This run uses the IHP SG13G2 PDK with a modified .lib file. The gates' delay, capacitance and power values were changed, so the results differ from those of the original IHP SG13G2. The other PDK files (.lef, .gds, wire RC) are unchanged.

File: src/rtl/time_disp_pkg.sv
// Shared constants for the time display: active-low segment patterns {g,f,e,d,c,b,a},
// field indices and the digit-code values understood by seg7_encoder.
package time_disp_pkg;

   localparam int NUM_DIGITS = 6;

   localparam logic [6:0] SEG_0     = 7'b1000000;
   localparam logic [6:0] SEG_1     = 7'b1111001;
   localparam logic [6:0] SEG_2     = 7'b0100100;
   localparam logic [6:0] SEG_3     = 7'b0110000;
   localparam logic [6:0] SEG_4     = 7'b0011001;
   localparam logic [6:0] SEG_5     = 7'b0010010;
   localparam logic [6:0] SEG_6     = 7'b0000010;
   localparam logic [6:0] SEG_7     = 7'b1111000;
   localparam logic [6:0] SEG_8     = 7'b0000000;
   localparam logic [6:0] SEG_9     = 7'b0010000;
   localparam logic [6:0] SEG_DASH  = 7'b0111111;
   localparam logic [6:0] SEG_BLANK = 7'b1111111;

   localparam logic [3:0] CODE_DASH  = 4'd10;
   localparam logic [3:0] CODE_BLANK = 4'd15;

   typedef enum logic [1:0] {
      FLD_SEC = 2'd0,
      FLD_MIN = 2'd1,
      FLD_HR  = 2'd2
   } field_e;

endpackage

File: src/rtl/seg7_encoder.sv
// Digit code to active-low segments: 0..9 decimal, 10 dash, anything else blank.
module seg7_encoder
   import time_disp_pkg::*;
(
   input  logic [3:0] code,
   output logic [6:0] seg
);

   always_comb begin
      seg = SEG_BLANK;
      case (code)
         4'd0:      seg = SEG_0;
         4'd1:      seg = SEG_1;
         4'd2:      seg = SEG_2;
         4'd3:      seg = SEG_3;
         4'd4:      seg = SEG_4;
         4'd5:      seg = SEG_5;
         4'd6:      seg = SEG_6;
         4'd7:      seg = SEG_7;
         4'd8:      seg = SEG_8;
         4'd9:      seg = SEG_9;
         CODE_DASH: seg = SEG_DASH;
         default:   seg = SEG_BLANK;
      endcase
   end

endmodule

File: src/rtl/time_display_scanner.sv
// Six-digit multiplexed HH.MM.SS display driver with per-frame input snapshot and
// set-mode field blinking; segment/anode/dp outputs are registered.
module time_display_scanner
   import time_disp_pkg::*;
#(
   parameter int SCAN_DIV  = 1000,
   parameter int BLINK_DIV = 250
) (
   input  logic       i_clk,
   input  logic       i_rst,
   input  logic [5:0] i_sec,
   input  logic [5:0] i_min,
   input  logic [4:0] i_hr,
   input  logic [2:0] i_blink_sel,
   output logic [5:0] o_an,
   output logic [6:0] o_seg,
   output logic       o_dp
);

   localparam int SCAN_W  = $clog2(SCAN_DIV);
   localparam int FRAME_W = (BLINK_DIV > 1) ? $clog2(BLINK_DIV) : 1;

   logic [SCAN_W-1:0]  scan_cnt;
   logic [2:0]         digit;
   logic [FRAME_W-1:0] frame_cnt;
   logic               blink_hidden;
   logic               primed;
   logic [5:0]         snap_sec;
   logic [5:0]         snap_min;
   logic [4:0]         snap_hr;
   logic [2:0]         snap_blink;

   logic               scan_tc;
   logic               frame_wrap;
   logic [5:0]         fval;
   logic               over;
   logic               hide;
   logic [7:0]         bcd;
   logic [3:0]         code_p0;
   logic [6:0]         seg_p0;
   logic [5:0]         an_p0;
   logic               dp_p0;

   // Compare-subtract split of 0..63 into {tens, ones}.
   function automatic logic [7:0] bcd_split(input logic [5:0] value);
      logic [5:0] rem;
      logic [3:0] tens;
      rem  = value;
      tens = 4'd0;
      if (rem >= 6'd40) begin rem = rem - 6'd40; tens = tens + 4'd4; end
      if (rem >= 6'd20) begin rem = rem - 6'd20; tens = tens + 4'd2; end
      if (rem >= 6'd10) begin rem = rem - 6'd10; tens = tens + 4'd1; end
      return {tens, rem[3:0]};
   endfunction

   assign scan_tc    = (scan_cnt == SCAN_W'(SCAN_DIV - 1));
   assign frame_wrap = scan_tc && (digit == 3'd5);

   // Stage p0: select the field for the current digit and build its code.
   always_comb begin
      fval = 6'd0;
      over = 1'b0;
      hide = 1'b0;
      case (digit[2:1])
         FLD_SEC: begin fval = snap_sec;         over = (snap_sec > 6'd59); hide = snap_blink[0]; end
         FLD_MIN: begin fval = snap_min;         over = (snap_min > 6'd59); hide = snap_blink[1]; end
         FLD_HR:  begin fval = {1'b0, snap_hr};  over = (snap_hr > 5'd23);  hide = snap_blink[2]; end
         default: begin fval = 6'd0;             over = 1'b0;               hide = 1'b0;          end
      endcase
      bcd     = bcd_split(fval);
      code_p0 = digit[0] ? bcd[7:4] : bcd[3:0];
      if (over)
         code_p0 = CODE_DASH;
      if (blink_hidden && hide)
         code_p0 = CODE_BLANK;
      an_p0 = ~(6'b000001 << digit);
      dp_p0 = ~((digit == 3'd2) || (digit == 3'd4));
   end

   seg7_encoder u_enc (
      .code (code_p0),
      .seg  (seg_p0)
   );

   // Stage p1: output registers plus scan, frame and snapshot state.
   always_ff @(posedge i_clk or posedge i_rst) begin
      if (i_rst) begin
         scan_cnt     <= '0;
         digit        <= 3'd0;
         frame_cnt    <= '0;
         blink_hidden <= 1'b0;
         primed       <= 1'b0;
         snap_sec     <= 6'd0;
         snap_min     <= 6'd0;
         snap_hr      <= 5'd0;
         snap_blink   <= 3'd0;
         o_an         <= 6'b111111;
         o_seg        <= SEG_BLANK;
         o_dp         <= 1'b1;
      end else begin
         o_an   <= an_p0;
         o_seg  <= seg_p0;
         o_dp   <= dp_p0;
         primed <= 1'b1;
         if (scan_tc) begin
            scan_cnt <= '0;
            digit    <= (digit == 3'd5) ? 3'd0 : digit + 3'd1;
         end else begin
            scan_cnt <= scan_cnt + 1'b1;
         end
         // Capture only at frame boundaries so a frame never mixes old and new time.
         if (!primed || frame_wrap) begin
            snap_sec   <= i_sec;
            snap_min   <= i_min;
            snap_hr    <= i_hr;
            snap_blink <= i_blink_sel;
         end
         if (frame_wrap) begin
            if (frame_cnt == FRAME_W'(BLINK_DIV - 1)) begin
               frame_cnt    <= '0;
               blink_hidden <= ~blink_hidden;
            end else begin
               frame_cnt <= frame_cnt + 1'b1;
            end
         end
      end
   end

endmodule

File: config.mk
export PLATFORM = ihp-sg13g2
export DESIGN_NAME = time_display_scanner
export DESIGN_NICKNAME = d
export VERILOG_FILES = /design/src/rtl/time_disp_pkg.sv /design/src/rtl/seg7_encoder.sv /design/src/rtl/time_display_scanner.sv
export SDC_FILE = /design/constraint.sdc
export NUM_CORES = 1
export LEC_CHECK = 0
export BUFFER_PORTS_ARGS = -buffer_cell sg13g2_buf_4
export CAP_MARGIN = 20
export CORE_MARGIN = 25
export CORE_UTILIZATION = 50
export DETAILED_ROUTE_END_ITERATION = 16
export LIB_FILES = /design/modified/sg13g2_stdcell_typ_1p20V_25C.lib
export PLACE_DENSITY = 0.71
export SLEW_MARGIN = 20
export SYNTH_ARGS = -nofsm -noshare
export SYNTH_HDL_FRONTEND = slang
export SYNTH_SLANG_ARGS = --single-unit
File: constraint.sdc
create_clock -name i_clk -period 7.2 [get_ports i_clk]
set_clock_uncertainty 0.15 [all_clocks]
set_input_delay 0 -clock i_clk [delete_from_list [all_inputs] [get_ports i_clk]]
set_output_delay 0 -clock i_clk [all_outputs]
set_load 0.05 [all_outputs]
File: ihp-sg13g2_excerpts/config.mk
# Some lines of ihp-sg13g2/config.mk
# A value set with ?= is a default, which the design's own settings replace.
export DONT_USE_CELLS += \
sg13g2_lgcp_1 \
sg13g2_sighold \
sg13g2_slgcp_1 \
sg13g2_dfrbp_2
export MIN_ROUTING_LAYER    ?= Metal2
export MAX_ROUTING_LAYER    ?= Metal5
File: ihp-sg13g2_excerpts/tech.lef
# Some lines of ihp-sg13g2/lef/sg13g2_tech.lef
LAYER Metal2
  TYPE ROUTING ;
  DIRECTION VERTICAL ;
  PITCH 0.48 ;
  WIDTH 0.20 ;
END Metal2
LAYER Metal3
  TYPE ROUTING ;
  DIRECTION HORIZONTAL ;
  PITCH 0.42 ;
  WIDTH 0.20 ;
END Metal3
LAYER Metal4
  TYPE ROUTING ;
  DIRECTION VERTICAL ;
  PITCH 0.48 ;
  WIDTH 0.20 ;
END Metal4
LAYER Metal5
  TYPE ROUTING ;
  DIRECTION HORIZONTAL ;
  PITCH 0.42 ;
  WIDTH 0.20 ;
END Metal5
# Some lines of ihp-sg13g2/lef/sg13g2_stdcell.lef
SITE CoreSite
  CLASS CORE ;
  SIZE 0.48 BY 3.78 ;
END CoreSite
File: ihp-sg13g2_excerpts/setRC.tcl
# Some lines of ihp-sg13g2/setRC.tcl
# Resistance in kohm and capacitance in pF, per um of wire. Final timing uses extracted values instead.
set_layer_rc -layer Metal2 -resistance 2.53519E-03 -capacitance 1.69121E-04
set_layer_rc -layer Metal3 -resistance 1.54329E-03 -capacitance 1.82832E-04
set_layer_rc -layer Metal4 -resistance 6.31424E-04 -capacitance 1.66454E-04
set_layer_rc -layer Metal5 -resistance 6.84051E-04 -capacitance 8.57431E-05
set_wire_rc -signal -resistance 2.07259E-03 -capacitance 1.73072E-04
set_wire_rc -clock -resistance 2.48603E-03 -capacitance 1.44812E-04
File: ihp-sg13g2_excerpts/modified/cells.lib
/* Modified .lib (not the original IHP SG13G2 values) */
/* Excerpt of the modified library that the flow read. Cells: for some kinds of gate, the type with
   the most total area after synthesis (run 1). It also covers part of the worst setup path after
   synthesis (run 1). Delay tables are given for some arcs of that path, cut to the rows and columns
   near its slews and loads. Where several tables fit an arc's edges, the slowest sets its delay;
   tables that set no delay on this path are left out. The other tables are samples, cut to their
   first index points. Other cells, attributes and tables are omitted. */
/* /design/modified/sg13g2_stdcell_typ_1p20V_25C.lib (modified) */
library (sg13g2_stdcell_typ_1p20V_25C) {
  delay_model : table_lookup;
  capacitive_load_unit (1,pf);
  leakage_power_unit : "1pW";
  time_unit : "1ns";
  voltage_unit : "1V";
  nom_voltage : 1.2;
  power_lut_template (POWER_7x7ds1) {
    variable_1 : input_transition_time;
    variable_2 : total_output_net_capacitance;
  }
  lu_table_template (TIMING_DELAY_7x7ds1) {
    variable_1 : input_net_transition;
    variable_2 : total_output_net_capacitance;
  }
  power_lut_template (passive_POWER_7x1ds1) {
    variable_1 : input_transition_time;
  }
  cell (sg13g2_a21oi_1) {
    area : 9.072;
    cell_leakage_power : 68.6862;
    pin (Y) {
      direction : "output";
      function : "!((A1*A2)+B1)";
      max_capacitance : 0.3;
      timing () {
        related_pin : "B1";
        timing_sense : negative_unate;
        timing_type : combinational;
        when : "(A1 * !A2)";
        cell_fall (TIMING_DELAY_7x7ds1) {
          index_1 ("0.174, 0.3294");
          index_2 ("0.001, 0.0234");
          values ( \
            "0.065658, 0.182922", \
            "0.083265, 0.243972" \
          );
        }
      }
    }
    pin (A1) {
      direction : "input";
      capacitance : 0.00319476;
    }
    pin (A2) {
      direction : "input";
      capacitance : 0.00323246;
    }
    pin (B1) {
      direction : "input";
      capacitance : 0.00305099;
    }
  }
  cell (sg13g2_and2_1) {
    area : 9.072;
    cell_leakage_power : 126.601;
    pin (X) {
      direction : "output";
      function : "(A*B)";
      max_capacitance : 0.3;
      timing () {
        related_pin : "A";
        timing_sense : positive_unate;
        timing_type : combinational;
        cell_rise (TIMING_DELAY_7x7ds1) {
          index_1 ("0.174, 0.3294, 0.6408");
          index_2 ("0.001, 0.0234, 0.039");
          values ( \
            "0.15071, 0.239646, 0.2949", \
            "0.188327, 0.280938, 0.335885", \
            "0.238486, 0.340248, 0.39506" \
          );
        }
      }
    }
    pin (A) {
      direction : "input";
      capacitance : 0.00389012;
    }
    pin (B) {
      direction : "input";
      capacitance : 0.00388026;
    }
  }
  cell (sg13g2_buf_16) {
    area : 45.36;
    cell_leakage_power : 1066.75;
    pin (X) {
      direction : "output";
      function : "A";
      max_capacitance : 4.8;
      timing () {
        related_pin : "A";
        timing_sense : positive_unate;
        timing_type : combinational;
        cell_rise (TIMING_DELAY_7x7ds1) {
          index_1 ("0.174, 0.3294");
          index_2 ("0.001, 0.3744, 0.624");
          values ( \
            "0.145172, 0.240106, 0.293947", \
            "0.188844, 0.289014, 0.342422" \
          );
        }
      }
    }
    pin (A) {
      direction : "input";
      capacitance : 0.0196074;
    }
  }
  cell (sg13g2_dfrbpq_1) {
    area : 48.9888;
    cell_leakage_power : 347.151;
    pin (Q) {
      direction : "output";
      function : "IQ";
      max_capacitance : 0.3;
      timing () {
        related_pin : "CLK";
        timing_sense : non_unate;
        timing_type : rising_edge;
        cell_rise (TIMING_DELAY_7x7ds1) {
          index_1 ("0.0186, 0.0966");
          index_2 ("0.001, 0.0234, 0.039");
          values ( \
            "0.311061, 0.440896, 0.527095", \
            "0.385827, 0.516807, 0.603237" \
          );
        }
      }
    }
    pin (CLK) {
      direction : "input";
      capacitance : 0.00296356;
      internal_power () {
        rise_power (passive_POWER_7x1ds1) {
          index_1 ("0.0186, 0.0966");
          values ( \
            "0.0169016, 0.0163106" \
          );
        }
      }
    }
    pin (D) {
      direction : "input";
      capacitance : 0.00151899;
    }
    pin (RESET_B) {
      direction : "input";
      capacitance : 0.00544273;
    }
    ff (IQ,IQN) {
      clear : "RESET_B'";
      clocked_on : "CLK";
      next_state : "D";
    }
  }
  cell (sg13g2_inv_1) {
    area : 5.4432;
    cell_leakage_power : 63.0032;
    pin (Y) {
      direction : "output";
      function : "!(A)";
      max_capacitance : 0.3;
      timing () {
        related_pin : "A";
        timing_sense : negative_unate;
        timing_type : combinational;
        cell_rise (TIMING_DELAY_7x7ds1) {
          index_1 ("0.0186, 0.0966, 0.174");
          index_2 ("0.001, 0.0234, 0.039");
          values ( \
            "0.0300245, 0.123949, 0.18708", \
            "0.0581568, 0.185973, 0.251619", \
            "0.0722106, 0.235104, 0.308406" \
          );
        }
      }
    }
    pin (A) {
      direction : "input";
      capacitance : 0.0041578;
    }
  }
  cell (sg13g2_mux2_1) {
    area : 18.144;
    cell_leakage_power : 241.412;
    pin (X) {
      direction : "output";
      function : "(!S*A0)+(S*A1)";
      max_capacitance : 0.3;
      timing () {
        related_pin : "S";
        timing_sense : negative_unate;
        timing_type : combinational;
        when : "(A0 * !A1)";
        cell_fall (TIMING_DELAY_7x7ds1) {
          index_1 ("0.0186, 0.0966, 0.174");
          index_2 ("0.001, 0.0234");
          values ( \
            "0.212069, 0.313167", \
            "0.263148, 0.364135", \
            "0.295697, 0.396504" \
          );
        }
      }
      internal_power () {
        related_pin : "S";
        rise_power (POWER_7x7ds1) {
          index_1 ("0.0186, 0.0966, 0.174");
          index_2 ("0.001, 0.0234");
          values ( \
            "0.0087137, 0.00907908", \
            "0.00862601, 0.00897286", \
            "0.00859606, 0.00887494" \
          );
        }
      }
    }
    pin (A0) {
      direction : "input";
      capacitance : 0.00369813;
    }
    pin (A1) {
      direction : "input";
      capacitance : 0.00383653;
    }
    pin (S) {
      direction : "input";
      capacitance : 0.00671691;
    }
  }
  cell (sg13g2_nand2_1) {
    area : 7.2576;
    cell_leakage_power : 76.3709;
    pin (Y) {
      direction : "output";
      function : "!(A*B)";
      max_capacitance : 0.3;
      timing () {
        related_pin : "A";
        timing_sense : negative_unate;
        timing_type : combinational;
        cell_rise (TIMING_DELAY_7x7ds1) {
          index_1 ("0.0186, 0.0966");
          index_2 ("0.001, 0.0234, 0.039");
          values ( \
            "0.0270344, 0.103364, 0.154814", \
            "0.0520097, 0.15412, 0.207406" \
          );
        }
      }
    }
    pin (A) {
      direction : "input";
      capacitance : 0.00375171;
    }
    pin (B) {
      direction : "input";
      capacitance : 0.00387156;
    }
  }
  cell (sg13g2_nor2_1) {
    area : 7.2576;
    cell_leakage_power : 72.9727;
    pin (Y) {
      direction : "output";
      function : "!(A+B)";
      max_capacitance : 0.3;
      timing () {
        related_pin : "A";
        timing_sense : negative_unate;
        timing_type : combinational;
        cell_rise (TIMING_DELAY_7x7ds1) {
          index_1 ("0.0186, 0.0966");
          index_2 ("0.001, 0.0234, 0.039");
          values ( \
            "0.0520154, 0.214417, 0.325743", \
            "0.0813571, 0.25301, 0.36471" \
          );
        }
      }
      internal_power () {
        related_pin : "B";
        rise_power (POWER_7x7ds1) {
          index_1 ("0.0186, 0.0966, 0.174");
          index_2 ("0.001, 0.0234, 0.039");
          values ( \
            "0.00279114, 0.00331319, 0.00331633", \
            "0.0026869, 0.0029967, 0.00304108", \
            "0.00287945, 0.00296906, 0.00299285" \
          );
        }
      }
    }
    pin (A) {
      direction : "input";
      capacitance : 0.00310149;
    }
    pin (B) {
      direction : "input";
      capacitance : 0.00297744;
    }
  }
  cell (sg13g2_o21ai_1) {
    area : 9.072;
    cell_leakage_power : 151.968;
    pin (Y) {
      direction : "output";
      function : "!((A1+A2)*B1)";
      max_capacitance : 0.3;
      timing () {
        related_pin : "A1";
        timing_sense : negative_unate;
        timing_type : combinational;
        cell_rise (TIMING_DELAY_7x7ds1) {
          index_1 ("0.0186, 0.0966, 0.174");
          index_2 ("0.001, 0.0234, 0.039");
          values ( \
            "0.134351, 0.44949, 0.665278", \
            "0.19165, 0.514624, 0.730981", \
            "0.228907, 0.570368, 0.787516" \
          );
        }
      }
    }
    pin (A1) {
      direction : "input";
      capacitance : 0.00377614;
    }
    pin (A2) {
      direction : "input";
      capacitance : 0.00374147;
    }
    pin (B1) {
      direction : "input";
      capacitance : 0.00359479;
    }
  }
  cell (sg13g2_or2_1) {
    area : 9.072;
    cell_leakage_power : 128.682;
    pin (X) {
      direction : "output";
      function : "(A+B)";
      max_capacitance : 0.3;
      timing () {
        related_pin : "A";
        timing_sense : positive_unate;
        timing_type : combinational;
        cell_rise (TIMING_DELAY_7x7ds1) {
          index_1 ("0.0186, 0.0966, 0.174");
          index_2 ("0.001, 0.0234");
          values ( \
            "0.0901867, 0.195746", \
            "0.149649, 0.256045", \
            "0.187995, 0.295782" \
          );
        }
      }
    }
    pin (A) {
      direction : "input";
      capacitance : 0.0029625;
    }
    pin (B) {
      direction : "input";
      capacitance : 0.00275654;
    }
  }
  cell (sg13g2_tiehi) {
    area : 7.2576;
    cell_leakage_power : 56.3241;
    pin (L_HI) {
      direction : "output";
      function : "1";
    }
  }
  cell (sg13g2_xnor2_1) {
    area : 14.5152;
    cell_leakage_power : 218.139;
    pin (Y) {
      direction : "output";
      function : "!(A^B)";
      max_capacitance : 0.3;
      timing () {
        related_pin : "A";
        timing_sense : positive_unate;
        timing_type : combinational;
        when : "B";
        cell_rise (TIMING_DELAY_7x7ds1) {
          index_1 ("0.0186, 0.0966, 0.174");
          index_2 ("0.001, 0.0234");
          values ( \
            "0.131265, 0.253625", \
            "0.187038, 0.311171", \
            "0.225189, 0.351322" \
          );
        }
      }
    }
    pin (A) {
      direction : "input";
      capacitance : 0.00837647;
    }
    pin (B) {
      direction : "input";
      capacitance : 0.00758158;
    }
  }
}
Results with the modified .lib:
Use of the excerpt's cells after synthesis (run 1).
Cells by type: dfrbpq_1 (number 57, area of all instances 2792.4 sq um); mux2_1 (number 28, area of all instances 508.0 sq um); nor2_1 (number 26, area of all instances 188.7 sq um); xnor2_1 (number 12, area of all instances 174.2 sq um); and2_1 (number 17, area of all instances 154.2 sq um); nand2_1 (number 19, area of all instances 137.9 sq um); o21ai_1 (number 14, area of all instances 127.0 sq um); inv_1 (number 20, area of all instances 108.9 sq um); a21oi_1 (number 10, area of all instances 90.7 sq um); buf_16 (number 2, area of all instances 90.7 sq um); or2_1 (number 2, area of all instances 18.1 sq um); tiehi (number 1, area of all instances 7.3 sq um); other types (25) (number 99, area of all instances 1164.6 sq um); total (number 307, area of all instances 5562.7 sq um).

Cell delays on the worst setup path before layout (run 1). No wires, ideal clock.

Kind: register to register. Clock arrival at the launching flip-flop: 0.0000 ns.

Arcs: dfrbpq_1 (pins CLK to Q, transitions rise to rise, slew at the input 0.0000 ns, load 0.0199 pF, arc delay 0.4028 ns); buf_16 (pins A to X, transitions rise to rise, slew at the input 0.1788 ns, load 0.0513 pF, arc delay 0.1593 ns); mux2_1 (pins S to X, transitions rise to fall, slew at the input 0.0418 ns, load 0.0076 pF, arc delay 0.2569 ns); mux2_2 (pins A1 to X, transitions fall to fall, slew at the input 0.0755 ns, load 0.0226 pF, arc delay 0.2802 ns); o21ai_1 (pins B1 to Y, transitions fall to rise, slew at the input 0.1012 ns, load 0.0070 pF, arc delay 0.1553 ns); a21oi_1 (pins B1 to Y, transitions rise to fall, slew at the input 0.2204 ns, load 0.0037 pF, arc delay 0.0865 ns); o21ai_1 (pins A1 to Y, transitions fall to rise, slew at the input 0.0786 ns, load 0.0072 pF, arc delay 0.2667 ns); and2_1 (pins A to X, transitions rise to rise, slew at the input 0.2210 ns, load 0.0100 pF, arc delay 0.1983 ns); buf_8 (pins A to X, transitions rise to rise, slew at the input 0.0744 ns, load 0.0299 pF, arc delay 0.1161 ns); xnor2_1 (pins A to Y, transitions rise to rise, slew at the input 0.0378 ns, load 0.0031 pF, arc delay 0.1565 ns); a221oi_1 (pins B1 to Y, transitions rise to fall, slew at the input 0.1414 ns, load 0.0015 pF, arc delay 0.1081 ns).

Data arrival time: 2.1866 ns. Required time: 6.7503 ns. Setup slack: 4.5638 ns.

Results with the modified .lib:
==> reports/results.tsv, run 1 <==
stage	metric	value	unit
run_status	status	complete, but fails checks	
run_status	failed_checks	max-fanout violations	
drt	drt_iter0_drc	129	
power_and_ir_drop	switching_power	0.1652	mW
worst_setup_path	end_kind	register	
grt	gr-usage-metal4	0	%
sta	slew_headroom	75.92	%
grt	grt.overflow.total	0	
logic_synthesis	synth_xor_area_share	6.002	%
logic_synthesis	synth_area_leader_cell	dfrbpq_1	
drt	wl_metal4	192	um
logic_synthesis	ys_ff_latch	57	
logic_synthesis	syn_area_per_cell	18.12	sq um
power_and_ir_drop	leakage	269.5	nW
logic_synthesis	synth-compound-area-share	7.041	%
logic_synthesis	yosys-top-cells-area	dfrbpq_1, mux2_1, nor2_1	
clocking	cts_root_buffer	buf_4	
final_layout	finalInstanceArea	6804	sq um
drt	wl_metal3	3806	um
drt	drtAntennaViolNets	0	
sta	finalHoldViolations	0	
logic_synthesis	synth_comb_area_leader	simple AND/OR/NAND/NOR gates	
grt	grt_usage	5.363	%
drt	drc	0	
grt	use_metal2	13.87	%
power_and_ir_drop	p_total	1.154	mW
die	coreArea	10680	sq um
worst_setup_path	cp.required	7200	ps
placement	place_inst	351	
min_path	hold_class	in2async	
sta	post-route-min-period	3417	ps
sta	slew_violations	0	
power_and_ir_drop	p_comb_share	10.6	%
final_layout	instances_no_fill	395	
logic_synthesis	netlist_instances	307	
clocking	insertion_delay	440	ps
final_layout	num-fill-cells	521	
placement	port_buffers	35	
grt	grt_busiest_layer	Metal2	
power_and_ir_drop	powerDensity	169.6	nW/um^2
logic_synthesis	synthMuxAreaShare	10.93	%
power_and_ir_drop	clkPwrFrac	29.5	%
grt	grt_pass1_wl	14560	um
placement	placed_cell_area	6022	sq um
placement	dp_slack	3795	ps
drt	via_per_inst	5.754	
worst_setup_path	critPathMaxFanout	8	
power_and_ir_drop	p_seq_share	59.9	%
worst_setup_path	crit_type	reg2reg	
placement	dp_hpwl	6576	um
grt	antenna_found_initial	0	
worst_setup_path	worst_setup_path_start_kind	register	
logic_synthesis	yosys.area_share.simple	19.99	%
grt	grtUsagemetal3	8.229	%
drt	via_count	2273	
power_and_ir_drop	p_int	0.9887	mW
final_layout	area_delta_synth_final	22.31	%
sta	fin_setup_tns	0	ps
sta	fin_ws	3783	ps
drt	wl_metal2	4802	um
final_layout	n_antenna_cell	0	
grt	grt_pass1_vias	2412	
worst_setup_path	critPathArrivalTime	3410	ps
final_layout	final_util	63.71	%
clocking	cts_resized	0	
sta	worst_hold_slack	17.58	ps
sta	worst-slew-pin-transition	603.7	ps
die	start_util	52.09	%
die	ios	36	
sta	max_freq	0.2926	GHz
grt	grt_max_degree	17	
clocking	cts_tree	built	
clocking	clk_pin_slew_worst_paths	40	ps
power_and_ir_drop	netSwitchingFraction	14.32	%
die	die_h	155.5	um
logic_synthesis	ys_warn_count	1	
die	dieArea	24170	sq um
logic_synthesis	ys.flop_type	dfrbpq_1	
drt	wirelength	8800	um
sta	finalSetupViolCount	0	
final_layout	drive_gt1_share	18.23	%
logic_synthesis	syn-cell-area	5563	sq um
clocking	h-tree-depth	4	
power_and_ir_drop	ir_drop	1.671	mV
drt	routedWlPerCell	22.28	um
die	die_w	155.5	um
logic_synthesis	synth.top_cell.area_share	50.20	%
logic_synthesis	synth.distinct_cells	37	
clocking	numCtsBuffers	17	
clocking	cts_sinks	57	
run	cap_violations	0	
placement	place.gp.congestion	0.4854	
logic_synthesis	ys_seq_area_share	50.20	%
logic_synthesis	synth_fp_nets	329	
final_layout	nNetsFinal	412	
die	nWellTaps	0	
drt	drt_pass1_iterations	4	
sta	rsz0062_at_grt	no	
sta	drv_fanout	1	
die	rows	27	
sta	finalCritPeriodShare	47.46	%
clocking	clockBufferDepth	2	
[what timing repair did]
| action | in CTS | in global routing |
|---|---|---|
| setup buffers | 0 | 0 |
| setup endpoints to repair | 0 | 0 |
| hold buffers | 20 | 0 |
| hold endpoints to repair | 20 | 0 |
[layout make-up]
cell class,count,area [sq um],share of cell area [%]
flip-flops and latches,57,2792,41.04
multi-input cells,216,2446,35.95
repair buffers,76,987.0,14.51
clock buffers,24,455.4,6.693
inverters,21,116.1,1.707
tie cells,1,7.258,0.1067
[logic make-up after synthesis]
kind of cell | count (synthesis)
buffers and inverters | 33
AO/OA/AOI/OAI | 38
multiplexers | 33
XOR/XNOR | 23
other | 1
AND/OR/NAND/NOR | 122
flip-flops | 57
[path summary, 6_finish.rpt]
kind | endpoint | slack, ps | depth (start not counted) | startpoint
setup / recovery | o_seg[3]$_DFF_PP1_ | 3780 | 10 | digit[1]$_DFFE_PP0P_
min in group i_clk | snap_hr[1]$_DFFE_PP0P_ | 160 | 4 | i_hr[1]
setup reg to reg | o_seg[3]$_DFF_PP1_ | 3780 | 10 | digit[1]$_DFFE_PP0P_
hold / removal | frame_cnt[5]$_DFFE_PP0P_ | 20 | 2 | i_rst
max in group asynchronous | snap_sec[3]$_DFFE_PP0P_ | 5610 | 6 | i_rst
hold reg to reg | scan_cnt[2]$_DFF_PP0_ | 480 | 1 | scan_cnt[2]$_DFF_PP0_
[critical path, cell delays in order, from the launching register on]
cell      delay (ps)
dfrbpq_1         490
buf_1            270
buf_1            300
mux2_1           360
mux2_2           310
o21ai_1          170
a21oi_1           90
o21ai_1          300
and2_1           310
xnor2_1          250
a221oi_1         120
[layer usage]
layer,share of wire [%],vias up
Metal5,0,-
Metal4,2.2,0
Metal3,43,34
Metal2,55,978
Metal1,-,1261
[synth_stat cells (all sizes together) (6+ instances only)]
cell type / n
inv: 21
xnor2: 12
nor2b: 8
nand4: 6
mux2: 33
a22oi: 7
nand3: 7
nor2: 27
nor3: 8
nand2b: 9
and2: 18
a21oi: 11
dfrbpq: 57
xor2: 11
and3: 6
buf: 12
nand2: 20
o21ai: 14
[cells in the final DEF (no fill, tap or decap), types with 11 or more instances in the layout]
cell type / count
o21ai_1: 14
dfrbpq_1: 57
inv_1: 20
buf_8: 16
nand2_1: 19
mux2_1: 28
dlygate4sd3_1: 20
and2_1: 17
buf_4: 36
buf_1: 21
xor2_1: 11
nor2_1: 26
xnor2_1: 12
[registers in the layout, indices dropped and copies added (netlist names), 3 cells and up]
signal      flops
digit           3
frame_cnt       8
o_an            6
o_seg           7
scan_cnt       10
snap_blink      3
snap_hr         5
snap_min        6
snap_sec        6
[power by group through the flow]
stage	logic, mW	registers (mW)	clock network (mW)
6_report	0.122	0.691	0.341
5_1_grt	0.132	0.693	0.362
4_1_cts	0.123	0.691	0.347
3_5_place_dp	0.114	0.699	0
3_3_place_gp	0.112	0.699	0
2_1_floorplan	0.0828	0.699	0
(Power assumes the default switching activity.)
==> run 2, diff against run 1 <==
Settings changed: PLACE_DENSITY 0.71 to 0.74.
Clock period 7.2 ns to 2.8 ns, I/O delays scaled along.
Results with the modified .lib:
==> reports/results.tsv, run 2 (same netlist as run 1, synthesis figures left out) <==
stage	metric	value	unit	change
min_path	min_delay_worst_endpoint	snap_min[1]$_DFFE_PP0P_		
worst_setup_path	crit_type	reg2reg		
die	ios	36		unchanged
final_layout	reg_top3	scan_cnt (10), frame_cnt (8), o_seg (7)		
placement	dp_hpwl	6895	um	+4.9%
final_layout	n_antenna_cell	0		unchanged
final_layout	largest_register_ff_count	10		unchanged
final_layout	regArea	2798	sq um	+0.19%
drt	routedWlPerCell	21.81	um	-2.1%
die	nWellTaps	0		unchanged
worst_setup_path	r2r_cells	11		+1
worst_setup_path	worst_setup_path_start_kind	register		
grt	grt_max_degree	17		unchanged
grt	grt_pass1_vias	2482		+2.9%
run_status	failed_checks	max-fanout violations, negative setup slack		
final_layout	drive_gt1_share	20.14	%	+1.9 points
sta	rsz0062_at_grt	yes		
final_layout	multiInputGateArea	2457	sq um	+0.45%
worst_setup_path	critical_path_depth	11		+1
sta	drv_fanout	1		unchanged
drt	drt_iter0_drc	155		+20%
placement	place.gp.congestion	0.4994		+2.9%
grt	antenna_found_initial	0		unchanged
power_and_ir_drop	leakage	246.4	nW	-8.6%
placement	placed_cell_area	6283	sq um	+4.3%
die	die_h	155.5	um	unchanged
final_layout	final_cell_mix	buf_1, dfrbpq_1, buf_4, mux2_1, nor2_1		
drt	drt_pass1_iterations	4		unchanged
placement	port_buffers	35		unchanged
drt	wirelength	9640	um	+9.5%
final_layout	nNetsFinal	459		+11%
worst_setup_path	cpMostUsedCell	buf_1		
clocking	cts_root_buffer	buf_4		
power_and_ir_drop	p_comb_share	12.0	%	+1.4 points
final_layout	area_delta_synth_final	30.46	%	
worst_setup_path	path_cells	mux2_2 -> mux2_2 -> buf_1 -> nor2b_1 -> o21ai_1 -> a21o_1 -> buf_1 -> buf_1 -> a22oi_1 -> nor3_1 -> nor3_1		
run	cap_violations	0		unchanged
sta	slew_headroom	85.80	%	+9.9 points
sta	worst-slew-pin-transition	356.1	ps	-247.6 ps
final_layout	layout_commonest_cell	buf_1		
clocking	cts_tree	built		
drt	drtAntennaViolNets	0		unchanged
clocking	cts_sinks	57		unchanged
worst_setup_path	reg2reg_slack	-10	ps	-3790 ps
power_and_ir_drop	netSwitchingFraction	14.82	%	+0.51 points
power_and_ir_drop	p_int	2.573	mW	+160%
sta	finalCritPeriodShare	100.4	%	+53 points
grt	grt_usage	5.641	%	+0.28 points
clocking	h-tree-depth	4		unchanged
power_and_ir_drop	powerDensity	416.3	nW/um^2	+150%
die	dieArea	24170	sq um	unchanged
die	rows	27		unchanged
sta	max_freq	0.3556	GHz	+22%
power_and_ir_drop	clkPwrFrac	29.3	%	-0.2 points
final_layout	num-fill-cells	489		-6.1%
drt	via_per_inst	5.760		about the same
worst_setup_path	cp.required	2820	ps	-4380 ps
worst_setup_path	end_kind	register		
worst_setup_path	critical_path.max_stage_delay	430	ps	-60 ps
power_and_ir_drop	switching_power	0.4479	mW	+170%
power_and_ir_drop	p_total	3.021	mW	+160%
drt	via_count	2546		+12%
power_and_ir_drop	ir_drop	3.272	mV	+96%
grt	grt_pass1_wl	15080	um	+3.6%
sta	finalSetupViolCount	2		+2
power_and_ir_drop	p_seq_share	58.8	%	-1.1 points
placement	place_inst	377		+7.4%
worst_setup_path	crit_family	multiplexers		
worst_setup_path	critPathArrivalTime	2830	ps	-580 ps
sta	post-route-min-period	2812	ps	-605.2 ps
worst_setup_path	r2r_end	o_seg[5]$_DFF_PP1_		
worst_setup_path	crit_path_top_delay_cell	dfrbpq_2		
final_layout	largest_register	scan_cnt		
sta	slew_violations	0		unchanged
sta	finalHoldViolations	0		unchanged
grt	grt.overflow.total	0		unchanged
sta	fin_ws	-11.87	ps	-3795 ps
worst_setup_path	critPathMaxFanout	6		-2
die	coreArea	10680	sq um	unchanged
clocking	clockBufferDepth	2		unchanged
placement	dp_slack	-97.28	ps	-3892 ps
worst_setup_path	crit_buf_inv	3		+1
min_path	hold_class	in2reg		
final_layout	finalInstanceArea	7258	sq um	+6.7%
drt	drc	0		unchanged
clocking	clk_pin_slew_worst_paths	40	ps	about the same
sta	worst_hold_slack	178.6	ps	+161.0 ps
run_status	status	complete, but fails checks		
clocking	insertion_delay	450	ps	about the same
min_path	hp-start	i_min[1]		
min_path	hold_path_depth	3		
final_layout	instances_no_fill	442		+12%
die	die_w	155.5	um	unchanged
die	start_util	52.09	%	unchanged
worst_setup_path	r2r-start	digit[1]$_DFFE_PP0P_		
clocking	numCtsBuffers	17		unchanged
## run 2: changes by cell type in the layout (fill, tap and decap cells not counted), moves of 2 or more
cell      delta
buf_2        +4
buf_4        +2
dfrbpq_2     +3
buf_1       +36
buf_8        +4
dfrbpq_1     -3
## run 2: worst max-delay path by stage
stage	startpoint	to	slack, ps
floorplan	digit[1]$_DFFE_PP0P_	o_seg[3]$_DFF_PP1_	160
global placement	digit[1]$_DFFE_PP0P_	o_seg[3]$_DFF_PP1_	30
detailed placement	digit[1]$_DFFE_PP0P_	o_seg[3]$_DFF_PP1_	-100
CTS	digit[1]$_DFFE_PP0P_	o_seg[3]$_DFF_PP1_	1
global route	digit[1]$_DFFE_PP0P_	o_seg[5]$_DFF_PP1_	-170
finish	digit[1]$_DFFE_PP0P_	o_seg[5]$_DFF_PP1_	-10
## run 2: area by class of cell
class,instances,share of cell area (%)
flip-flops and latches,57,38.55
multi-input cells,216,33.85
repair buffers,123,19.62
clock buffers,24,6.275
inverters,21,1.600
tie cells,1,0.1000
## run 2: repair_timing
action | 4_1_cts | 5_1_grt
hold buffers | 21 | 0
pin swaps | 0 | 15
gates cloned | 0 | 0
endpoints found under the hold margin | 22 | 0
endpoints found under the setup margin | 5 | 14
setup buffers | 1 | 19
gates resized for setup | 3 | 7
## run 2: worst min-delay path: cells and delay by family
family / cells / cell delay, ps
multiplexers: 1 / 160
buffers and inverters: 2 / 540
## run 2: per-layer routing
metal,global-route usage (%),vias up,routed length (um)
Metal1,-,1357,-
Metal2,14.34,1119,5102
Metal3,8.842,70,4184
Metal4,0,0,353
Metal5,0,-,0
## run 2: power groups by stage
stage | Combinational [mW] | Clock [mW] | Sequential (mW)
after CTS | 0.336 | 0.898 | 1.77
after global placement | 0.304 | 0 | 1.79
after global routing | 0.386 | 0.948 | 1.78
after detailed placement | 0.310 | 0 | 1.79
final | 0.361 | 0.884 | 1.78
after floorplan | 0.213 | 0 | 1.80
## run 2: stage by stage
step	util, %	TNS, ps
2_1_floorplan	-	0
3_3_place_gp	58.77	0
6_report	67.96	-14.53
4_1_cts	66.43	0
3_5_place_dp	58.83	-142.3
5_1_grt	67.96	-740.1
==> run 3, diff against run 2 <==
==> constraint.sdc (replaced) <==
create_clock -name i_clk -period 2.8 [get_ports i_clk]
set_clock_uncertainty 0.15 [all_clocks]
set_input_delay 0.56 -clock i_clk [delete_from_list [all_inputs] [get_ports i_clk]]
set_output_delay 0.56 -clock i_clk [all_outputs]
set_load 0.05 [all_outputs]
Results with the modified .lib:
==> reports/results.tsv, run 3 (same netlist as run 1, synthesis figures left out) <==
stage	metric	value	unit	change
run_status	status	complete, but fails checks		
run_status	failed_checks	max-fanout violations		
worst_setup_path	r2r_end	o_seg[6]$_DFF_PP1_		
clocking	insertion_delay	440	ps	about the same
grt	grt_usage	5.417	%	-0.22 points
final_layout	reg_top3	scan_cnt (10), frame_cnt (8), o_seg (7)		
drt	highest-signal-layer	Metal4		
worst_setup_path	r2r_cells	11		unchanged
worst_setup_path	worst_setup_path_start_kind	register		
sta	slew_violations	0		unchanged
drt	drt_pass1_iterations	4		unchanged
grt	antenna_found_initial	0		unchanged
drt	wl_metal3	4101	um	-2.0%
worst_setup_path	crit_type	reg2reg		
die	coreArea	10680	sq um	unchanged
drt	drc	0		unchanged
clocking	clk_pin_slew_worst_paths	50	ps	about the same
drt	wl_metal2	4745	um	-7.0%
final_layout	largest_register_ff_count	10		unchanged
sta	finalCritPeriodShare	99.30	%	-1.1 points
die	rows	27		unchanged
final_layout	instances_no_fill	412		-6.8%
drt	via_per_inst	5.699		-1.1%
die	nWellTaps	0		unchanged
die	start_util	52.09	%	unchanged
drt	wirelength	9056	um	-6.1%
power_and_ir_drop	leakage	261.3	nW	+6.0%
die	die_w	155.5	um	unchanged
sta	worst-slew-pin-transition	386.7	ps	+30.67 ps
sta	finalSetupViolCount	0		-2
min_path	hold_class	in2reg		
clocking	h-tree-depth	4		unchanged
die	dieArea	24170	sq um	unchanged
grt	grt_pass1_vias	2401		-3.3%
sta	drv_fanout	1		unchanged
drt	drtAntennaViolNets	0		unchanged
grt	grt.overflow.total	0		unchanged
placement	dp_hpwl	6960	um	+0.95%
grt	grt_max_degree	17		unchanged
worst_setup_path	end_kind	register		
worst_setup_path	critPathArrivalTime	2770	ps	-60 ps
die	ios	36		unchanged
final_layout	area_delta_synth_final	23.78	%	
sta	rsz0062_at_grt	yes		
sta	slew_headroom	84.58	%	-1.2 points
min_path	hold_path_depth	3		unchanged
final_layout	nNetsFinal	429		-6.5%
placement	place.gp.congestion	0.5012		+0.36%
drt	wl_metal4	209	um	-41%
clocking	cts_root_buffer	buf_4		
final_layout	final_cell_mix	dfrbpq_1, buf_1, buf_4, mux2_1, nor2_1		
clocking	numCtsBuffers	17		unchanged
drt	via_count	2348		-7.8%
sta	fin_setup_tns	0	ps	+14.53 ps
final_layout	largest_register	scan_cnt		
clocking	cts_sinks	57		unchanged
power_and_ir_drop	ir_drop	7.322	mV	+120%
final_layout	drive_gt1_share	25.00	%	+4.9 points
final_layout	n_antenna_cell	0		unchanged
worst_setup_path	r2r-start	digit[1]$_DFFE_PP0P_		
worst_setup_path	critPathMaxFanout	7		+1
drt	routedWlPerCell	21.98	um	+0.78%
sta	max_freq	0.3597	GHz	+1.1%
worst_setup_path	cp.required	2790	ps	-30 ps
worst_setup_path	reg2reg_slack	20	ps	+30 ps
placement	port_buffers	35		unchanged
clocking	clockBufferDepth	2		unchanged
die	die_h	155.5	um	unchanged
run	cap_violations	0		unchanged
placement	place_inst	380		+0.80%
power_and_ir_drop	powerDensity	435.3	nW/um^2	+4.6%
min_path	hp-start	i_hr[1]		
clocking	cts_tree	built		
sta	post-route-min-period	2780	ps	-31.48 ps
drt	drt_iter0_drc	246		+59%
sta	finalHoldViolations	0		unchanged
grt	grt_pass1_wl	14440	um	-4.2%
final_layout	layout_commonest_cell	dfrbpq_1		
min_path	min_delay_worst_endpoint	snap_hr[1]$_DFFE_PP0P_		
## run 3: cell types whose count changed in the layout (fill, tap and decap cells not counted), moves of 2 or more
cell	delta
buf_1	-14
nor2b_2	+2
inv_2	+3
inv_1	-3
buf_4	-2
buf_2	+7
nor2b_1	-2
dlygate4sd3_1	-21
## run 3: routing by layer
metal / up-vias / GRT usage, %
Metal1: 1296 / -
Metal2: 1020 / 13.41
Metal3: 32 / 8.769
Metal4: 0 / 0
Metal5: - / 0
## run 3: metrics by stage
stage          instance area, sq um  utilization [%]  hold WS (ps)  setup slack [ps]  power (mW)
6_report                       6886            64.48         238.2             19.61       2.997
5_1_grt                        6886            64.48         219.5            -128.5       3.086
4_1_cts                        6735            63.06         222.8             18.14       2.985
3_5_place_dp                   6272            58.73         462.1            -33.34       2.107
3_3_place_gp                   6272            58.73         441.5             39.06       2.104
2_1_floorplan                  5565                -         416.5             163.8       2.005
## run 3: cell type report
type	count	area, sq um
fillers	527	3794
flip-flops and latches	57	2800
multi-input cells	216	2488
repair buffers	93	1014
clock buffers	24	455.4
inverters	21	121.6
tie cells	1	7.258
## run 3: how the worst max path moves through the flow
stage                                  startpoint                 end  slack, ps
after floorplan              digit[1]$_DFFE_PP0P_  o_seg[3]$_DFF_PP1_        160
after global placement       digit[1]$_DFFE_PP0P_  o_seg[6]$_DFF_PP1_         40
after detailed placement     digit[1]$_DFFE_PP0P_  o_seg[0]$_DFF_PP1_        -30
after CTS                 snap_sec[3]$_DFFE_PP0P_  o_seg[0]$_DFF_PP1_         20
after global routing         digit[1]$_DFFE_PP0P_  o_seg[6]$_DFF_PP1_       -130
final                        digit[1]$_DFFE_PP0P_  o_seg[6]$_DFF_PP1_         20
## run 3: repair_timing
action,4_1_cts,5_1_grt
setup buffers,0,8
resized for setup,4,22
setup endpoints to repair,3,9
pin swaps,2,13
hold buffers,0,0
## run 3: critical path: stages (launching register included)
cell,delay (ps)
dfrbpq_2,400
buf_8,130
mux2_2,320
mux2_2,290
buf_1,130
nand2b_2,40
o21ai_1,110
a221oi_1,340
nand2_2,180
buf_8,140
and2_1,100
a221oi_1,160
## run 3: power by group
group	total (mW)	switching, mW	internal [mW]
Combinational	0.340	0.166	0.174
Clock	0.881	0.252	0.629
Sequential	1.78	0.0215	1.76
